--- src/rtl/ft_restore_seq_if.sv ---
// Bundle of recovery-sequencer signals between the sequencer, safe memory,
// the lockstep cores and the fault-tolerance controller.
interface ft_restore_seq_if #(
  parameter int ADDR_WIDTH = 5,
  parameter int DATA_WIDTH = 32
);
  logic                  recover_i;
  logic [ADDR_WIDTH-1:0] rf_raddr_o;
  logic [DATA_WIDTH-1:0] rf_rdata_i;
  logic [DATA_WIDTH-1:0] pc_rdata_i;
  logic                  core_halt_o;
  logic                  core_we_o;
  logic [ADDR_WIDTH-1:0] core_waddr_o;
  logic [DATA_WIDTH-1:0] core_wdata_o;
  logic                  core_pc_set_o;
  logic [DATA_WIDTH-1:0] core_pc_o;
  logic                  done_o;
  logic                  busy_o;
  logic [7:0]            restore_cnt_o;

  // Sequencer side
  modport master (
    input  recover_i, rf_rdata_i, pc_rdata_i,
    output rf_raddr_o, core_halt_o, core_we_o, core_waddr_o, core_wdata_o,
           core_pc_set_o, core_pc_o, done_o, busy_o, restore_cnt_o
  );

  // Environment side (controller, safe memory, cores)
  modport slave (
    output recover_i, rf_rdata_i, pc_rdata_i,
    input  rf_raddr_o, core_halt_o, core_we_o, core_waddr_o, core_wdata_o,
           core_pc_set_o, core_pc_o, done_o, busy_o, restore_cnt_o
  );
endinterface

--- src/rtl/ft_restore_seq.sv ---
// Recovery sequencer: halts both lockstep cores, streams checkpointed x1..xN
// from safe memory into the cores, loads the PC, then pulses done.
module ft_restore_seq #(
  parameter int ADDR_WIDTH    = 5,
  parameter int DATA_WIDTH    = 32,
  parameter int SETTLE_CYCLES = 4
) (
  input logic              clk_i,
  input logic              rst_i,
  ft_restore_seq_if.master bus
);

  typedef enum logic [2:0] {
    S_IDLE,
    S_HALT,
    S_COPY,
    S_PC,
    S_DONE
  } state_t;

  localparam logic [ADDR_WIDTH-1:0] LAST_ADDR   = '1;
  localparam logic [ADDR_WIDTH-1:0] FIRST_ADDR  = ADDR_WIDTH'(1);
  localparam logic [7:0]            SETTLE_LOAD = 8'(SETTLE_CYCLES - 1);

  state_t                state_q, state_d;
  logic                  recover_q;
  logic [7:0]            settle_q;
  logic [ADDR_WIDTH-1:0] addr_q;
  logic                  we_q;
  logic [ADDR_WIDTH-1:0] waddr_q;
  logic [7:0]            cnt_q;
  logic                  start;

  assign start = bus.recover_i & ~recover_q;

  // State register, settle/address counters, one-stage write pipeline, restore counter
  always_ff @(posedge clk_i) begin
    if (rst_i) begin
      state_q   <= S_IDLE;
      recover_q <= 1'b0;
      settle_q  <= '0;
      addr_q    <= '0;
      we_q      <= 1'b0;
      waddr_q   <= '0;
      cnt_q     <= '0;
    end else begin
      state_q   <= state_d;
      recover_q <= bus.recover_i;
      case (state_q)
        S_IDLE: if (start) settle_q <= SETTLE_LOAD;
        S_HALT: begin
          if (settle_q != '0) settle_q <= settle_q - 8'd1;
          addr_q <= FIRST_ADDR;
        end
        S_COPY: addr_q <= addr_q + FIRST_ADDR;
        default: ;
      endcase
      // The write lags the read by one cycle to meet the memory read latency
      we_q    <= (state_q == S_COPY);
      waddr_q <= (state_q == S_COPY) ? addr_q : '0;
      if (state_q == S_DONE && cnt_q != 8'hFF) cnt_q <= cnt_q + 8'd1;
    end
  end

  // Next-state logic and output decode
  always_comb begin
    state_d           = state_q;
    bus.rf_raddr_o    = '0;
    bus.core_halt_o   = 1'b0;
    bus.core_pc_set_o = 1'b0;
    bus.core_pc_o     = '0;
    bus.done_o        = 1'b0;
    bus.busy_o        = 1'b0;
    bus.core_we_o     = we_q;
    bus.core_waddr_o  = waddr_q;
    bus.core_wdata_o  = we_q ? bus.rf_rdata_i : '0;
    bus.restore_cnt_o = cnt_q;
    case (state_q)
      S_IDLE: begin
        if (start) state_d = S_HALT;
      end
      S_HALT: begin
        bus.core_halt_o = 1'b1;
        bus.busy_o      = 1'b1;
        if (settle_q == '0) state_d = S_COPY;
      end
      S_COPY: begin
        bus.core_halt_o = 1'b1;
        bus.busy_o      = 1'b1;
        bus.rf_raddr_o  = addr_q;
        if (addr_q == LAST_ADDR) state_d = S_PC;
      end
      S_PC: begin
        bus.core_halt_o   = 1'b1;
        bus.busy_o        = 1'b1;
        bus.core_pc_set_o = 1'b1;
        bus.core_pc_o     = bus.pc_rdata_i;
        state_d           = S_DONE;
      end
      S_DONE: begin
        bus.core_halt_o = 1'b1;
        bus.busy_o      = 1'b1;
        bus.done_o      = 1'b1;
        state_d         = S_IDLE;
      end
      default: state_d = S_IDLE;
    endcase
  end

endmodule

--- src/flat_wrapper.sv ---
// flat-port wrapper written by rule: the top's interface ports become plain ports
module ft_restore_seq_flat 
#(
  parameter int ADDR_WIDTH    = 5,
  parameter int DATA_WIDTH    = 32,
  parameter int SETTLE_CYCLES = 4
)
  (clk_i, rst_i, bus_recover_i, bus_rf_rdata_i, bus_pc_rdata_i, bus_rf_raddr_o, bus_core_halt_o, bus_core_we_o, bus_core_waddr_o, bus_core_wdata_o, bus_core_pc_set_o, bus_core_pc_o, bus_done_o, bus_busy_o, bus_restore_cnt_o);
  ft_restore_seq_if #(.ADDR_WIDTH(ADDR_WIDTH), .DATA_WIDTH(DATA_WIDTH)) bus_i ();
  input logic clk_i;
  input logic rst_i;
  input wire logic [$bits(bus_i.recover_i)-1:0] bus_recover_i;
  input wire logic [$bits(bus_i.rf_rdata_i)-1:0] bus_rf_rdata_i;
  input wire logic [$bits(bus_i.pc_rdata_i)-1:0] bus_pc_rdata_i;
  output wire logic [$bits(bus_i.rf_raddr_o)-1:0] bus_rf_raddr_o;
  output wire logic [$bits(bus_i.core_halt_o)-1:0] bus_core_halt_o;
  output wire logic [$bits(bus_i.core_we_o)-1:0] bus_core_we_o;
  output wire logic [$bits(bus_i.core_waddr_o)-1:0] bus_core_waddr_o;
  output wire logic [$bits(bus_i.core_wdata_o)-1:0] bus_core_wdata_o;
  output wire logic [$bits(bus_i.core_pc_set_o)-1:0] bus_core_pc_set_o;
  output wire logic [$bits(bus_i.core_pc_o)-1:0] bus_core_pc_o;
  output wire logic [$bits(bus_i.done_o)-1:0] bus_done_o;
  output wire logic [$bits(bus_i.busy_o)-1:0] bus_busy_o;
  output wire logic [$bits(bus_i.restore_cnt_o)-1:0] bus_restore_cnt_o;
  assign bus_i.recover_i = bus_recover_i;
  assign bus_i.rf_rdata_i = bus_rf_rdata_i;
  assign bus_i.pc_rdata_i = bus_pc_rdata_i;
  assign bus_rf_raddr_o = bus_i.rf_raddr_o;
  assign bus_core_halt_o = bus_i.core_halt_o;
  assign bus_core_we_o = bus_i.core_we_o;
  assign bus_core_waddr_o = bus_i.core_waddr_o;
  assign bus_core_wdata_o = bus_i.core_wdata_o;
  assign bus_core_pc_set_o = bus_i.core_pc_set_o;
  assign bus_core_pc_o = bus_i.core_pc_o;
  assign bus_done_o = bus_i.done_o;
  assign bus_busy_o = bus_i.busy_o;
  assign bus_restore_cnt_o = bus_i.restore_cnt_o;
  ft_restore_seq #(.ADDR_WIDTH(ADDR_WIDTH), .DATA_WIDTH(DATA_WIDTH), .SETTLE_CYCLES(SETTLE_CYCLES)) u_core (.clk_i(clk_i), .rst_i(rst_i), .bus(bus_i));
endmodule
--- config.mk ---
export PLATFORM = asap7
export DESIGN_NAME = ft_restore_seq_flat
export DESIGN_NICKNAME = d
export VERILOG_FILES = /design/src/rtl/ft_restore_seq_if.sv /design/src/rtl/ft_restore_seq.sv /design/src/flat_wrapper.sv
export SDC_FILE = /design/constraint.sdc
export NUM_CORES = 1
export LEC_CHECK = 0
export BUFFER_PORTS_ARGS = -buffer_cell BUFx2_ASAP7_75t_R
export CELL_PAD_IN_SITES_DETAIL_PLACEMENT = 1
export CELL_PAD_IN_SITES_GLOBAL_PLACEMENT = 2
export CORE_MARGIN = 1
export CORE_UTILIZATION = 23
export CORNER = BC
export CTS_CLUSTER_SIZE = 30
export DETAILED_ROUTE_END_ITERATION = 6
export PLACE_DENSITY_LB_ADDON = 0.2
export SLEW_MARGIN = 20
export SYNTH_ARGS = -nofsm -noshare
export SYNTH_HDL_FRONTEND = slang
export SYNTH_SLANG_ARGS = --single-unit
export TNS_END_PERCENT = 30
--- constraint.sdc ---
# times in ps, capacitances in fF
create_clock -name clk_i -period 190 [get_ports clk_i]
set_clock_uncertainty 5 [all_clocks]
set_input_delay 9.5 -clock clk_i [delete_from_list [all_inputs] [get_ports clk_i]]
set_output_delay 9.5 -clock clk_i [all_outputs]
set_load 0.5 [all_outputs]
# == Yosys cells after proc, flatten, opt, wreduce, memory -nomap -nowiden ==
# Cells that the tools add are included.
# op_classes
n_eq_ne,10
n_bitwise,2
n_reduce_logical,9
addsub,3
muxes,14
# op_table
operator,n
$mux 32,2
$mux 8,2
$pmux 8 s2,1
$pmux 3 s4,1
$pmux 5 s2,1
$mux 3,3
$add 8x1->8 const B,1
$logic_not 8->1,1
$ne 8x8->1 const B,1
$reduce_bool 8->1,1
$sub 8x1->8 const B,1
$eq 3x2->1 const B,2
$ne 2x1->1 const B,3
$reduce_and 3->1,2
$add 5x1->5 const B,1
$eq 5x5->1 const B,1
$mux 5,1
$reduce_bool 2->1,2
$reduce_or 4->1,1
$eq 3x1->1 const B,1
$eq 3x3->1 const B,1
$logic_not 3->1,1
$mux 1,3
$ne 2x2->1 const B,1
other kinds (3),3
# word_totals
input_bits,67
regBits,31

# == Logic depth before layout (Yosys ltp) ==
# Gate-level depths: netlist of run 1.
# logic_depth
depth_word,4
mapped_depth,7

# == Worst setup path before layout of run 1 ==
# Ideal clock, no wire load.
# synth_timing
path_kind,register -> register
start,register u_core.state_q[0]
end,register u_core.addr_q[4]
path_slack_ps,13.7
arrival_time_ps,156.1
required_ps,169.8
path_stages_with_launch,7
path_cell_list,DFFHQNx1 -> NAND2x2 -> OR2x2 -> BUFx3 -> AND2x4 -> OR3x1 -> AND3x2
# synth_between
elab_chain_cells,2
# synth_rtl
item,line,source
"start, declared",ft_restore_seq.sv:25,"state_t state_q, state_d;"
"start signal, assigned",ft_restore_seq.sv:47,state_q <= state_d;
$eq 3x2->1 / $eq 3x1->1 (equally long branches),ft_restore_seq.sv:49,case (state_q)
$pmux 5 s2 / $reduce_bool 2->1 (equally long branches),--,
"end signal, assigned",ft_restore_seq.sv:55,S_COPY: addr_q <= addr_q + FIRST_ADDR;
"end, declared",ft_restore_seq.sv:28,logic [ADDR_WIDTH-1:0] addr_q;
# Several ways; a longest one is shown, not always the timed one.
# A chain may end at the register's enable or synchronous reset.

# == Final worst setup path of run 1 ==
# layout_timing
start,register u_core.state_q[0]
end,output port bus_rf_raddr_o[0]
# layout_between
elab_chain_cells,2
# layout_rtl
item,line,source
$eq 3x2->1,ft_restore_seq.sv:78,case (state_q)
$mux 5,--,
"end, declared",flat_wrapper.sv:15,output wire logic [$bits(bus_i.rf_raddr_o)-1:0] bus_rf_raddr_o;
# Every way passes these cells.

==> impl_summary.txt, run 1 <==
----------------------------------------------------
[Floorplan]
  Row cnt ... 40
  Initial Util ... 23.62%
  Die ar. ... 170.4 sq um
  Io pins ... 154
  Die height ... 13.05 um
  X dimension of the die ... 13.05 um
  Core outline area ... 119.0 sq um

[Power]
  Register share of total power ... 41.1%
  Worst supply voltage drop on vdd ... 3822 uV
  Cell-internal power ... 468.8 uW
  Total power of the final layout ... 661.3 uW
  Relative contribution of combinational cells to total power ... 31.7%
  Share of power burned in the clock network ... 27.3%
  Power dissipated by switching net loads ... 192.5 uW
  Switching Fraction ... 29.11%
  Areal power density over the cells ... 15050 nW/um^2
  Leakage power figure ... 0.03085 uW

[Synthesis]
  Share of the yosys chip area belonging to registers ... 32.17%
  Cell variety after synth ... 28
  Post-synthesis register bit count ... 31
  Gate count after technology mapping ... 246
  Mapped cell area ... 28.10 sq um
  Syn Area/Cell ... 0.1142 sq um
  Yosys warning total ... 1
  Flip-flop cell with the highest count after synthesis ... DFFHQNx1_ASAP7_75t_R
  Share of synthesized flip-flops with an asynchronous set or reset ... 0%
  Synth Net Count ... 313

[CTS]
  Number of H-tree branching levels ... 2
  Clock tree from TritonCTS ... done
  Clock Latency Late Sink ... 40 ps
  Total CTS buffers ... 5
  Clock tree root buffer cell ... BUFx4_ASAP7_75t_R
  Clock edge transition at the registers on the reported setup and hold paths ... 15 ps
  Sinks on Clock Net ... 31
  Buffer levels on the longest clock path ... 2

[Final layout]
  Fraction of the core area covered by cells at the end of the flow ... 36.94%
  Share of cells above drive strength 1 ... 68.97%
  Number of antenna diodes ... 0
  Register cell area after layout ... 9.083 sq um
  Area occupied by multi-input gates ... 16.94 sq um
  Layout-stage area growth over the synthesis result ... 56.41%
  Fin nets ... 485
  Filler cells ... 824

[GRT]
  Maximum number of pins on one net before global-route repair ... 35
  Final global-route overflow total ... 0
  Via count of the first global-routing pass ... 2542
  Global-route wire length before repair ... 1283 um
  Total GRT Usage ... 5.855%

[STA]
  Final number of max-transition violations ... 0
  Tightest Pin Transition ... 83.22 ps
  Min Clock Period, post-route ... 185.4 ps
  Final hold violation count ... 0
  Final cycle utilization of the critical path ... 97.59%
  F_max ... 5393 MHz
  Setup-violating endpoint count in the final report ... 0
  Unrepaired setup endpoints after global routing ... true
  Normalized max-slew margin ... 73.99%

[Setup path]
  Setup slack on the worst flop-to-flop path ... 8 ps
  Crit Reg-Reg Startpoint ... u_core.state_q[1]
  Worst Setup Start Kind ... flip-flop
  Arrival time of the worst setup path ... 171 ps
  Launch point of the critical path ... u_core.state_q[0]
  Type of the worst setup path ... flip-flop to output pin
  Slowest stage delay, CP ... 45 ps
  Crit path max-delay cell type ... DFFHQNx2_ASAP7_75t_R
  Crit Path Max Fanout ... 7
  Required time reported for the critical path endpoint ... 176 ps
  Cells along the critical path ... BUFx3 > NAND2x2 > OR2x6 > NOR2x2 > BUFx2
  Critical Path Sink Type ... output pin

[Place]
  Gpl congestion ... 0.5114
  Count of port buffers added during placement ... 153
  Half-perimeter wire length after placement ... 728.1 um

[Route]
  Number of DRC violations after detailed-routing iteration 0 ... 31
  Mean number of vias per cell ... 5.377
  Number of optimization iterations in the first detailed-route pass ... 3
  Via count ... 2683
  Residual antenna-violating net count after detailed routing ... 0
  Total DRC errors in the routed layout ... 0
  Routed WL per cell ... 1.768 um
  Total wire length ... 882 um

[Min path]
  Hold Path Origin ... bus_recover_i
  Tightest Hold Check Type ... input port to flip-flop

[Status]
  Result of the run ... finished, final reports clean

[Flow run]
  MaxCap Viol Count ... 0

----------------------------------------------------
-- sequential cells by signal (all words and copies together), names as in the netlist --
name and count:
u_core.bus.restore_cnt_o 8, u_core.settle_q 8, u_core.state_q 3, u_core.addr_q 5, u_core.bus.core_waddr_o 5, u_core.recover_q 1
u_core.bus.core_we_o 1
-- kinds of logic (layout without fill, tap and decap cells) --
logic type | count (synthesis) | after routing | synth area share (%)
flip-flops | 31 | 31 | 32.17
buffers and inverters | 43 | 216 | 8.666
XOR/XNOR | 2 | 2 | 1.142
AND/OR/NAND/NOR | 138 | 138 | 45.10
AO/OA/AOI/OAI | 32 | 32 | 12.92
-- per-stage QoR --
stage                     setup slack, ps  hold slack [ps]  TNS [ps]  cell area, sq um  instances
after floorplan                     13.67            7.462         0             28.10        246
after detailed placement            4.308            18.57         0             41.76        480
after CTS                          -1.993            4.257    -20.38             43.32        497
after global routing               -1.525            4.220    -2.846             43.94        499
after global placement              5.229            18.22         0             41.76        480
final                               4.588            4.477         0             43.94        499
-- area by class of cell --
cell class              instances  area share (%)
multi-input cells             172           38.55
flip-flops and latches         31           20.67
clock buffers                   8           1.858
repair buffers                178           30.56
well taps                      80           5.309
inverters                      30           3.052
-- per-layer routing --
metal | wire length, um | track usage (%)
M2 | 374 | 14.68
M3 | 315 | 9.536
M4 | 146 | 2.905
M5 | 45 | 1.893
M6 | 0 | 0
M7 | 0 | 0
-- cell usage after synthesis, types with 2 or more instances --
cell type	number	share of area [%]
AND2x2_ASAP7_75t_R	72	22
DFFHQNx1_ASAP7_75t_R	31	32
INVx1_ASAP7_75t_R	29	4.5
OR3x1_ASAP7_75t_R	13	4.0
NOR2x1_ASAP7_75t_R	12	3.7
AND3x1_ASAP7_75t_R	11	3.4
BUFx2_ASAP7_75t_R	10	2.6
OA21x2_ASAP7_75t_R	10	3.6
NAND2x1_ASAP7_75t_R	8	2.5
AO21x1_ASAP7_75t_R	7	2.2
AOI21x1_ASAP7_75t_R	7	2.9
OR4x1_ASAP7_75t_R	6	2.2
AOI211x1_ASAP7_75t_R	4	2.5
OR2x2_ASAP7_75t_R	4	1.2
AND5x1_ASAP7_75t_R	3	1.2
AND2x4_ASAP7_75t_R	2	1.0
AND3x2_ASAP7_75t_R	2	0.73
BUFx6f_ASAP7_75t_R	2	1.0
NAND2x2_ASAP7_75t_R	2	1.0
OAI21x1_ASAP7_75t_R	2	0.83
XNOR2x2_ASAP7_75t_R	2	1.1
-- power by group through the flow --
stage | logic [uW] | clock network, uW | registers [uW]
after floorplan | 123 | 0 | 288
after global placement | 194 | 0 | 283
after detailed placement | 195 | 0 | 283
after CTS | 206 | 185 | 271
after global routing | 220 | 194 | 272
final | 209 | 180 | 272
-- timing repair --
item / CTS / global route
hold buffers: 6 / 0
setup buffers: 3 / 1
endpoints found under the hold margin: 10 / 0
cloned: 0 / 1
resized for setup: 3 / 9
setup endpoints to repair: 34 / 36
-- placed cells by master, fill, tap and decap left out, types with 4 or more instances in the layout --
cell / Yosys / routed
BUFx2_ASAP7_75t_R: 10 / 160
AO21x1_ASAP7_75t_R: 7 / 7
NOR2x1_ASAP7_75t_R: 12 / 11
INVx1_ASAP7_75t_R: 29 / 28
DFFHQNx1_ASAP7_75t_R: 31 / 28
OA21x2_ASAP7_75t_R: 10 / 10
AND2x2_ASAP7_75t_R: 72 / 71
NAND2x1_ASAP7_75t_R: 8 / 8
AND3x1_ASAP7_75t_R: 11 / 10
BUFx3_ASAP7_75t_R: 1 / 17
AOI211x1_ASAP7_75t_R: 4 / 4
OR4x1_ASAP7_75t_R: 6 / 6
BUFx4_ASAP7_75t_R: 0 / 5
AOI21x1_ASAP7_75t_R: 7 / 7
OR3x1_ASAP7_75t_R: 13 / 13
-- critical path: cells and delay by family, from the launching register on --
| kind | cells | cell delay (ps) |
|---|---|---|
| simple gates | 3 | 49 |
| flops | 1 | 45 |
| buf+inv | 2 | 35 |
-- final timing paths --
kind | cells after the start | endpoint
worst max-delay path | 5 | bus_rf_raddr_o[0]
worst max register to register | 6 | u_core.bus.restore_cnt_o[5]
worst min register to register | 1 | u_core.bus.core_waddr_o[3]
worst min-delay path | 4 | u_core.recover_q
(Power assumes the default switching activity.)
==> run 2: changes to the inputs <==
==> constraint.sdc (replaced) <==
# times in ps, capacitances in fF
create_clock -name clk_i -period 190 [get_ports clk_i]
set_clock_uncertainty 5 [all_clocks]
set_input_delay 28.5 -clock clk_i [delete_from_list [all_inputs] [get_ports clk_i]]
set_output_delay 28.5 -clock clk_i [all_outputs]
set_load 0.5 [all_outputs]
==> run 2 against run 1 <==
Net effect: largest cell class unchanged; die area unchanged; critical endpoint is now bus_core_pc_o[0]; power grew 5.6%; the flow now finishes with violations (negative setup slack); combinational power increased by 6%; highest routed layer unchanged; sequential share of layout area shrank 0.50 points; non-clock buffer count rose by 5; cell count up 1.0%; global-route usage grew 0.051 points; first-iteration DRC count fell by 13%.
==> impl_summary.txt, run 2 (synthesis gave the netlist of run 1 again) <==
----------------------------------------------------
[Status]
  Result of the run ... finished, violations left
  Violations in the final reports ... negative setup slack

[Place]
  Count of port buffers added during placement ... 153 (unchanged)
  Gpl congestion ... 0.5008 (-2.1%)
  Inst Count DP ... 481 (+0.21%)
  Half-perimeter wire length after placement ... 727.4 um (about the same)
  Placed cell area ... 41.84 sq um (+0.21%)

[Final layout]
  Leading cell types in the layout, fill and taps excluded ... 151 x BUFx2_ASAP7_75t_R, 71 x AND2x2_ASAP7_75t_R, 28 x DFFHQNx1_ASAP7_75t_R
  Layout-stage area growth over the synthesis result ... 60.25%
  Filler cells ... 819 (-0.61%)
  Number of antenna diodes ... 0 (unchanged)
  Final cell count without fillers ... 504 (+1.0%)
  Most frequent standard cell in the layout excluding fill and tap cells ... BUFx2_ASAP7_75t_R
  Fin nets ... 490 (+1.0%)
  Total non-filler cell area in the finished layout ... 45.02 sq um (+2.5%)
  Share of cells above drive strength 1 ... 69.81% (+0.84 points)

[STA]
  Normalized max-slew margin ... 73.90% (-0.093 points)
  Final cycle utilization of the critical path ... 106.2% (+8.6 points)
  Final hold violation count ... 0 (unchanged)
  Unrepaired setup endpoints after global routing ... true
  Setup-violating endpoint count in the final report ... 41 (+41)
  Min Clock Period, post-route ... 201.7 ps (+16.31 ps)
  Setup TNS ... -394.6 ps (-394.6 ps)
  Final number of max-transition violations ... 0 (unchanged)
  Final Worst Setup Slack ... -11.72 ps (-16.31 ps)
  Tightest Pin Transition ... 83.52 ps (+0.2975 ps)
  F_max ... 4957 MHz (-8.1%)

[Setup path]
  Crit path max-delay cell type ... DFFHQNx2_ASAP7_75t_R
  Count of buffer and inverter cells on the critical path ... 3 (+1)
  Crit Path Max Fanout ... 17 (+10)
  Required time reported for the critical path endpoint ... 157 ps (-19 ps)
  Cells along the critical path ... INVx2 > AND3x4 > BUFx12f > AND2x2 > BUFx2
  Slowest stage delay, CP ... 47 ps (+2 ps)
  CP top delay family ... flip-flops
  Arrival time of the worst setup path ... 168 ps (-3 ps)
  Type of the worst setup path ... flip-flop to output pin
  Worst Setup Start Kind ... flip-flop
  Setup slack on the worst flop-to-flop path ... -2 ps (-9 ps)
  Critical Path Sink Type ... output pin

[GRT]
  Via count of the first global-routing pass ... 2653 (+4.4%)
  Maximum number of pins on one net before global-route repair ... 34 (-2.9%)
  Final global-route overflow total ... 0 (unchanged)
  Total GRT Usage ... 5.906% (+0.051 points)
  Global-route wire length before repair ... 1307 um (+1.9%)

[Power]
  Worst supply voltage drop on vdd ... 4449 uV (+16%)
  Areal power density over the cells ... 15510 nW/um^2 (+3.1%)
  Leakage power figure ... 0.03280 uW (+6.3%)

[Floorplan]
  Initial Util ... 23.62% (unchanged)
  Die height ... 13.05 um (unchanged)
  Row cnt ... 40 (unchanged)
  X dimension of the die ... 13.05 um (unchanged)
  Io pins ... 154 (unchanged)
  Die ar. ... 170.4 sq um (unchanged)
  Core outline area ... 119.0 sq um (unchanged)

[Route]
  Total wire length ... 874 um (-0.91%)
  Via count ... 2690 (+0.26%)
  Number of optimization iterations in the first detailed-route pass ... 3 (unchanged)
  Total DRC errors in the routed layout ... 0 (unchanged)
  Number of DRC violations after detailed-routing iteration 0 ... 27 (-13%)
  Routed WL per cell ... 1.734 um (-1.9%)
  Residual antenna-violating net count after detailed routing ... 0 (unchanged)
  Mean number of vias per cell ... 5.337 (-0.73%)

[CTS]
  Sinks on Clock Net ... 31 (unchanged)
  Clock Latency Late Sink ... 41 ps (about the same)
  Total CTS buffers ... 5 (unchanged)
  Buffer levels on the longest clock path ... 2 (unchanged)
  Number of H-tree branching levels ... 2 (unchanged)
  Clock tree root buffer cell ... BUFx4_ASAP7_75t_R
  Clock edge transition at the registers on the reported setup and hold paths ... 16 ps (about the same)
  Clock tree from TritonCTS ... done

[Min path]
  Tightest Hold Check Type ... input port to flip-flop

[Flow run]
  MaxCap Viol Count ... 0 (unchanged)

----------------------------------------------------
run 2: changes by cell type in the layout (fill, tap and decap cells not counted), sizes merged:
| cell | delta |
|---|---|
| BUF | +4 |
| INV | +1 |
run 2: report_power, final:
group | total, uW | switching [uW] | internal, uW
clock network | 205 | 91.4 | 114
registers | 271 | 7.05 | 264
logic | 222 | 103 | 119
run 2: layout make-up:
cell class	instances	area (sq um)	area share, %
Clock buffer	7	0.8602	1.911
Clock inverter	1	0.07290	0.1619
Inverter	30	1.356	3.012
Multi-Input combinational cell	172	16.96	37.66
Sequential cell	31	9.083	20.17
Tap cell	80	2.333	5.181
Timing Repair Buffer	183	14.36	31.90
run 2: repair_timing:
| action | in CTS | in global routing |
|---|---|---|
| pin swaps | 4 | 3 |
| gates cloned | 1 | 0 |
| resized for setup | 17 | 8 |
| endpoints found under the hold margin | 4 | 0 |
| setup buffers | 9 | 3 |
| endpoints found under the setup margin | 41 | 76 |
| hold buffers | 2 | 0 |
run 2: final timing paths:
kind                     startpoint  cells after the start                     endpoint
hold reg to reg    u_core.addr_q[3]                      1   u_core.bus.core_waddr_o[3]
setup reg to reg  u_core.state_q[1]                      7  u_core.bus.restore_cnt_o[5]
hold / removal                rst_i                      3           u_core.settle_q[2]
setup / recovery  u_core.state_q[0]                      5             bus_core_pc_o[0]
run 2: through the flow:
step | util [%] | total power, uW | worst slack (ps) | hold slack [ps]
after floorplan | - | 411.0 | 13.67 | 26.46
after global placement | 35.17 | 477.9 | 6.372 | 37.81
after detailed placement | 35.17 | 479.3 | 4.131 | 37.67
after CTS | 37.45 | 697.2 | -10.90 | 9.952
after global routing | 37.84 | 721.7 | -16.95 | 9.496
final | 37.84 | 698.4 | -11.72 | 9.656
run 2: tightest hold or removal path, stage by stage:
cell                 delay [ps]
BUFx2_ASAP7_75t_R            10
BUFx2_ASAP7_75t_R            20
AOI21x1_ASAP7_75t_R           8
run 2: layer usage:
metal | part of all wire [%] | vias up | GRT usage (%) | wire length [um]
M7 | 0 | - | 0 | 0
M6 | 0 | 0 | 0 | 0
M5 | 4.3 | 0 | 1.721 | 38
M4 | 18 | 49 | 3.190 | 157
M3 | 37 | 173 | 10.10 | 325
M2 | 40 | 1332 | 14.17 | 352
M1 | - | 1136 | - | -
==> run 3: changes to the inputs <==
--- a/config.mk
+++ b/config.mk
@@ -9,8 +9,9 @@
 export CELL_PAD_IN_SITES_DETAIL_PLACEMENT = 1
 export CELL_PAD_IN_SITES_GLOBAL_PLACEMENT = 2
 export CORE_MARGIN = 1
-export CORE_UTILIZATION = 23
+export CORE_UTILIZATION = 24
 export CORNER = BC
+export CTS_BUF_LIST = BUFx4_ASAP7_75t_R BUFx8_ASAP7_75t_R
 export CTS_CLUSTER_SIZE = 30
 export DETAILED_ROUTE_END_ITERATION = 6
 export PLACE_DENSITY_LB_ADDON = 0.2
==> run 3 against run 2 <==
Net effect: the flow still finishes with violations (negative setup slack); sequential power about the same; worst setup slack worse by 1.3 ps; core utilization is 2.3 points higher; sequential share of layout area fell by 0.20 points; hold slack gained 0.54 ps; critical path depth unchanged; clock power decreased by 11%; critical path type unchanged; highest routed layer unchanged.
==> impl_summary.txt, run 3 (synthesis gave the netlist of run 1 again) <==
----------------------------------------------------
[Route]
  Number of DRC violations after detailed-routing iteration 0 ... 32 (+19%)
  Mean number of vias per cell ... 5.498 (+3.0%)
  Total DRC errors in the routed layout ... 0 (unchanged)
  Number of optimization iterations in the first detailed-route pass ... 2 (-1)
  Via count ... 2749 (+2.2%)
  Routed WL per cell ... 1.796 um (+3.6%)
  Total wire length ... 898 um (+2.7%)
  Residual antenna-violating net count after detailed routing ... 0 (unchanged)

[Place]
  Gpl congestion ... 0.4884 (-2.5%)
  Count of port buffers added during placement ... 153 (unchanged)
  Half-perimeter wire length after placement ... 716.5 um (-1.5%)
  Inst Count DP ... 477 (-0.83%)
  Pre-CTS WS ... 6.362 ps (+2.231 ps)

[Setup path]
  R2R Path End ... u_core.bus.restore_cnt_o[5]
  Crit path max-delay cell type ... DFFHQNx2_ASAP7_75t_R
  Worst reg-to-reg path cell count ... 7 (unchanged)
  Arrival time of the worst setup path ... 170 ps (about the same)
  Worst Setup Start Kind ... flip-flop
  Cells along the critical path ... INVx2 > AND3x4 > BUFx6f > AND2x4 > BUFx2
  Required time reported for the critical path endpoint ... 157 ps (about the same)
  Setup slack on the worst flop-to-flop path ... 2 ps (+3 ps)
  Slowest stage delay, CP ... 48 ps (about the same)
  Critical Path Sink Type ... output pin
  Crit Path Max Fanout ... 8 (-9)
  Crit Reg-Reg Startpoint ... u_core.state_q[0]
  Type of the worst setup path ... flip-flop to output pin

[STA]
  Normalized max-slew margin ... 74.55% (+0.64 points)
  Tightest Pin Transition ... 81.45 ps (-2.064 ps)
  Setup TNS ... -446.1 ps (-51.49 ps)
  Final hold violation count ... 0 (unchanged)
  Min Clock Period, post-route ... 203.0 ps (+1.278 ps)
  F_max ... 4926 MHz (-0.63%)
  Final number of max-transition violations ... 0 (unchanged)
  Final Worst Setup Slack ... -13.00 ps (-1.278 ps)
  Setup-violating endpoint count in the final report ... 40 (-2.4%)
  Unrepaired setup endpoints after global routing ... true
  Final cycle utilization of the critical path ... 106.8% (+0.67 points)
  Final worst hold slack ... 10.19 ps (+0.5375 ps)

[GRT]
  Final global-route overflow total ... 0 (unchanged)
  Maximum number of pins on one net before global-route repair ... 26 (-24%)
  Via count of the first global-routing pass ... 2576 (-2.9%)
  Total GRT Usage ... 6.411% (+0.50 points)
  Global-route wire length before repair ... 1352 um (+3.4%)

[Power]
  Worst supply voltage drop on vdd ... 3965 uV (-11%)
  Leakage power figure ... 0.03364 uW (+2.6%)
  Areal power density over the cells ... 14860 nW/um^2 (-4.2%)

[CTS]
  Sinks on Clock Net ... 31 (unchanged)
  Clock tree from TritonCTS ... done
  Buffer levels on the longest clock path ... 2 (unchanged)
  Number of H-tree branching levels ... 2 (unchanged)
  Clock edge transition at the registers on the reported setup and hold paths ... 15 ps (about the same)
  Clock Latency Late Sink ... 41 ps (about the same)
  Clock tree root buffer cell ... BUFx4_ASAP7_75t_R
  Total CTS buffers ... 5 (unchanged)

[Min path]
  Hold Path Cell Cnt ... 3 (unchanged)
  Endpoint of the worst hold-timing path ... u_core.settle_q[2]
  Hold Path Origin ... rst_i
  Tightest Hold Check Type ... input port to flip-flop

[Floorplan]
  Io pins ... 154 (unchanged)
  Row cnt ... 39 (-2.5%)
  Initial Util ... 24.83% (+1.2 points)
  Core outline area ... 113.2 sq um (-4.9%)
  X dimension of the die ... 12.82 um (-1.8%)
  Die height ... 12.82 um (-1.8%)
  Die ar. ... 164.3 sq um (-3.5%)

[Final layout]
  Fin nets ... 488 (-0.41%)
  Number of antenna diodes ... 0 (unchanged)
  Share of cells above drive strength 1 ... 69.67% (-0.14 points)
  Leading cell types in the layout, fill and taps excluded ... 140 x BUFx2_ASAP7_75t_R, 62 x AND2x2_ASAP7_75t_R, 29 x BUFx3_ASAP7_75t_R
  Final cell count without fillers ... 500 (-0.79%)
  Filler cells ... 769 (-6.1%)
  Most frequent standard cell in the layout excluding fill and tap cells ... BUFx2_ASAP7_75t_R
  Layout-stage area growth over the synthesis result ... 61.86%

[Status]
  Result of the run ... finished, violations left
  Violations in the final reports ... negative setup slack

[Flow run]
  MaxCap Viol Count ... 0 (unchanged)

----------------------------------------------------
==> run 3: metrics by stage <==
stage / instance area (sq um) / util (%) / power, uW
2_1_floorplan: 28.10 / - / 411.0
3_3_place_gp: 41.67 / 36.83 / 473.8
3_5_place_dp: 41.67 / 36.83 / 474.0
4_1_cts: 44.98 / 39.75 / 680.0
5_1_grt: 45.48 / 40.19 / 700.0
6_report: 45.48 / 40.19 / 676.0
==> run 3: timing repair <==
item | CTS | global route
setup endpoints to repair | 63 | 65
pin swaps | 4 | 11
cloned | 3 | 1
gates resized for setup | 41 | 11
setup buffers | 10 | 0
endpoints found under the hold margin | 1 | 0
hold buffers | 1 | 0
==> run 3: layer usage <==
layer	wire (um)	vias up	track usage, %
M3	340	196	10.46
M4	123	53	3.279
M2	398	1368	16.05
M7	0	-	0
M5	36	0	1.956
M6	0	0	0
M1	-	1132	-
==> run 3: worst max-delay path by stage <==
stage / from / end / slack [ps] / cells past startpoint
floorplan: u_core.state_q[0] / u_core.addr_q[4] / 14 / 6
global placement: u_core.state_q[0] / bus_core_pc_o[17] / 8 / 5
detailed placement: u_core.state_q[0] / bus_core_pc_o[19] / 6 / 5
CTS: u_core.state_q[0] / bus_core_pc_o[17] / -13 / 5
global route: u_core.state_q[0] / bus_core_pc_o[13] / -20 / 5
finish: u_core.state_q[0] / bus_core_pc_o[13] / -13 / 5
==> run 3: critical path: cells and delay by family, from the launching register on <==
| kind | cells | cell delay, ps |
|---|---|---|
| and+or+nand+nor | 2 | 38 |
| DFF | 1 | 48 |
| buffers and inverters | 3 | 40 |
==> run 3: layout make-up <==
cell class / count / area [sq um] / area share (%)
multi-input cells: 172 / 17.47 / 38.41
repair buffers: 181 / 14.46 / 31.81
flip-flops and latches: 31 / 9.083 / 19.97
well taps: 78 / 2.274 / 5.002
inverters: 30 / 1.371 / 3.014
clock buffers: 6 / 0.6853 / 1.507
clock inverters: 2 / 0.1312 / 0.2886
==> run 3: where the power goes <==
group	total (uW)	leakage [uW]	internal, uW	switching [uW]
Clock	182	0.000614	90.8	90.7
Combinational	221	0.0278	120	101
Sequential	273	0.00522	264	9.11
Total	676	0.0336	475	201
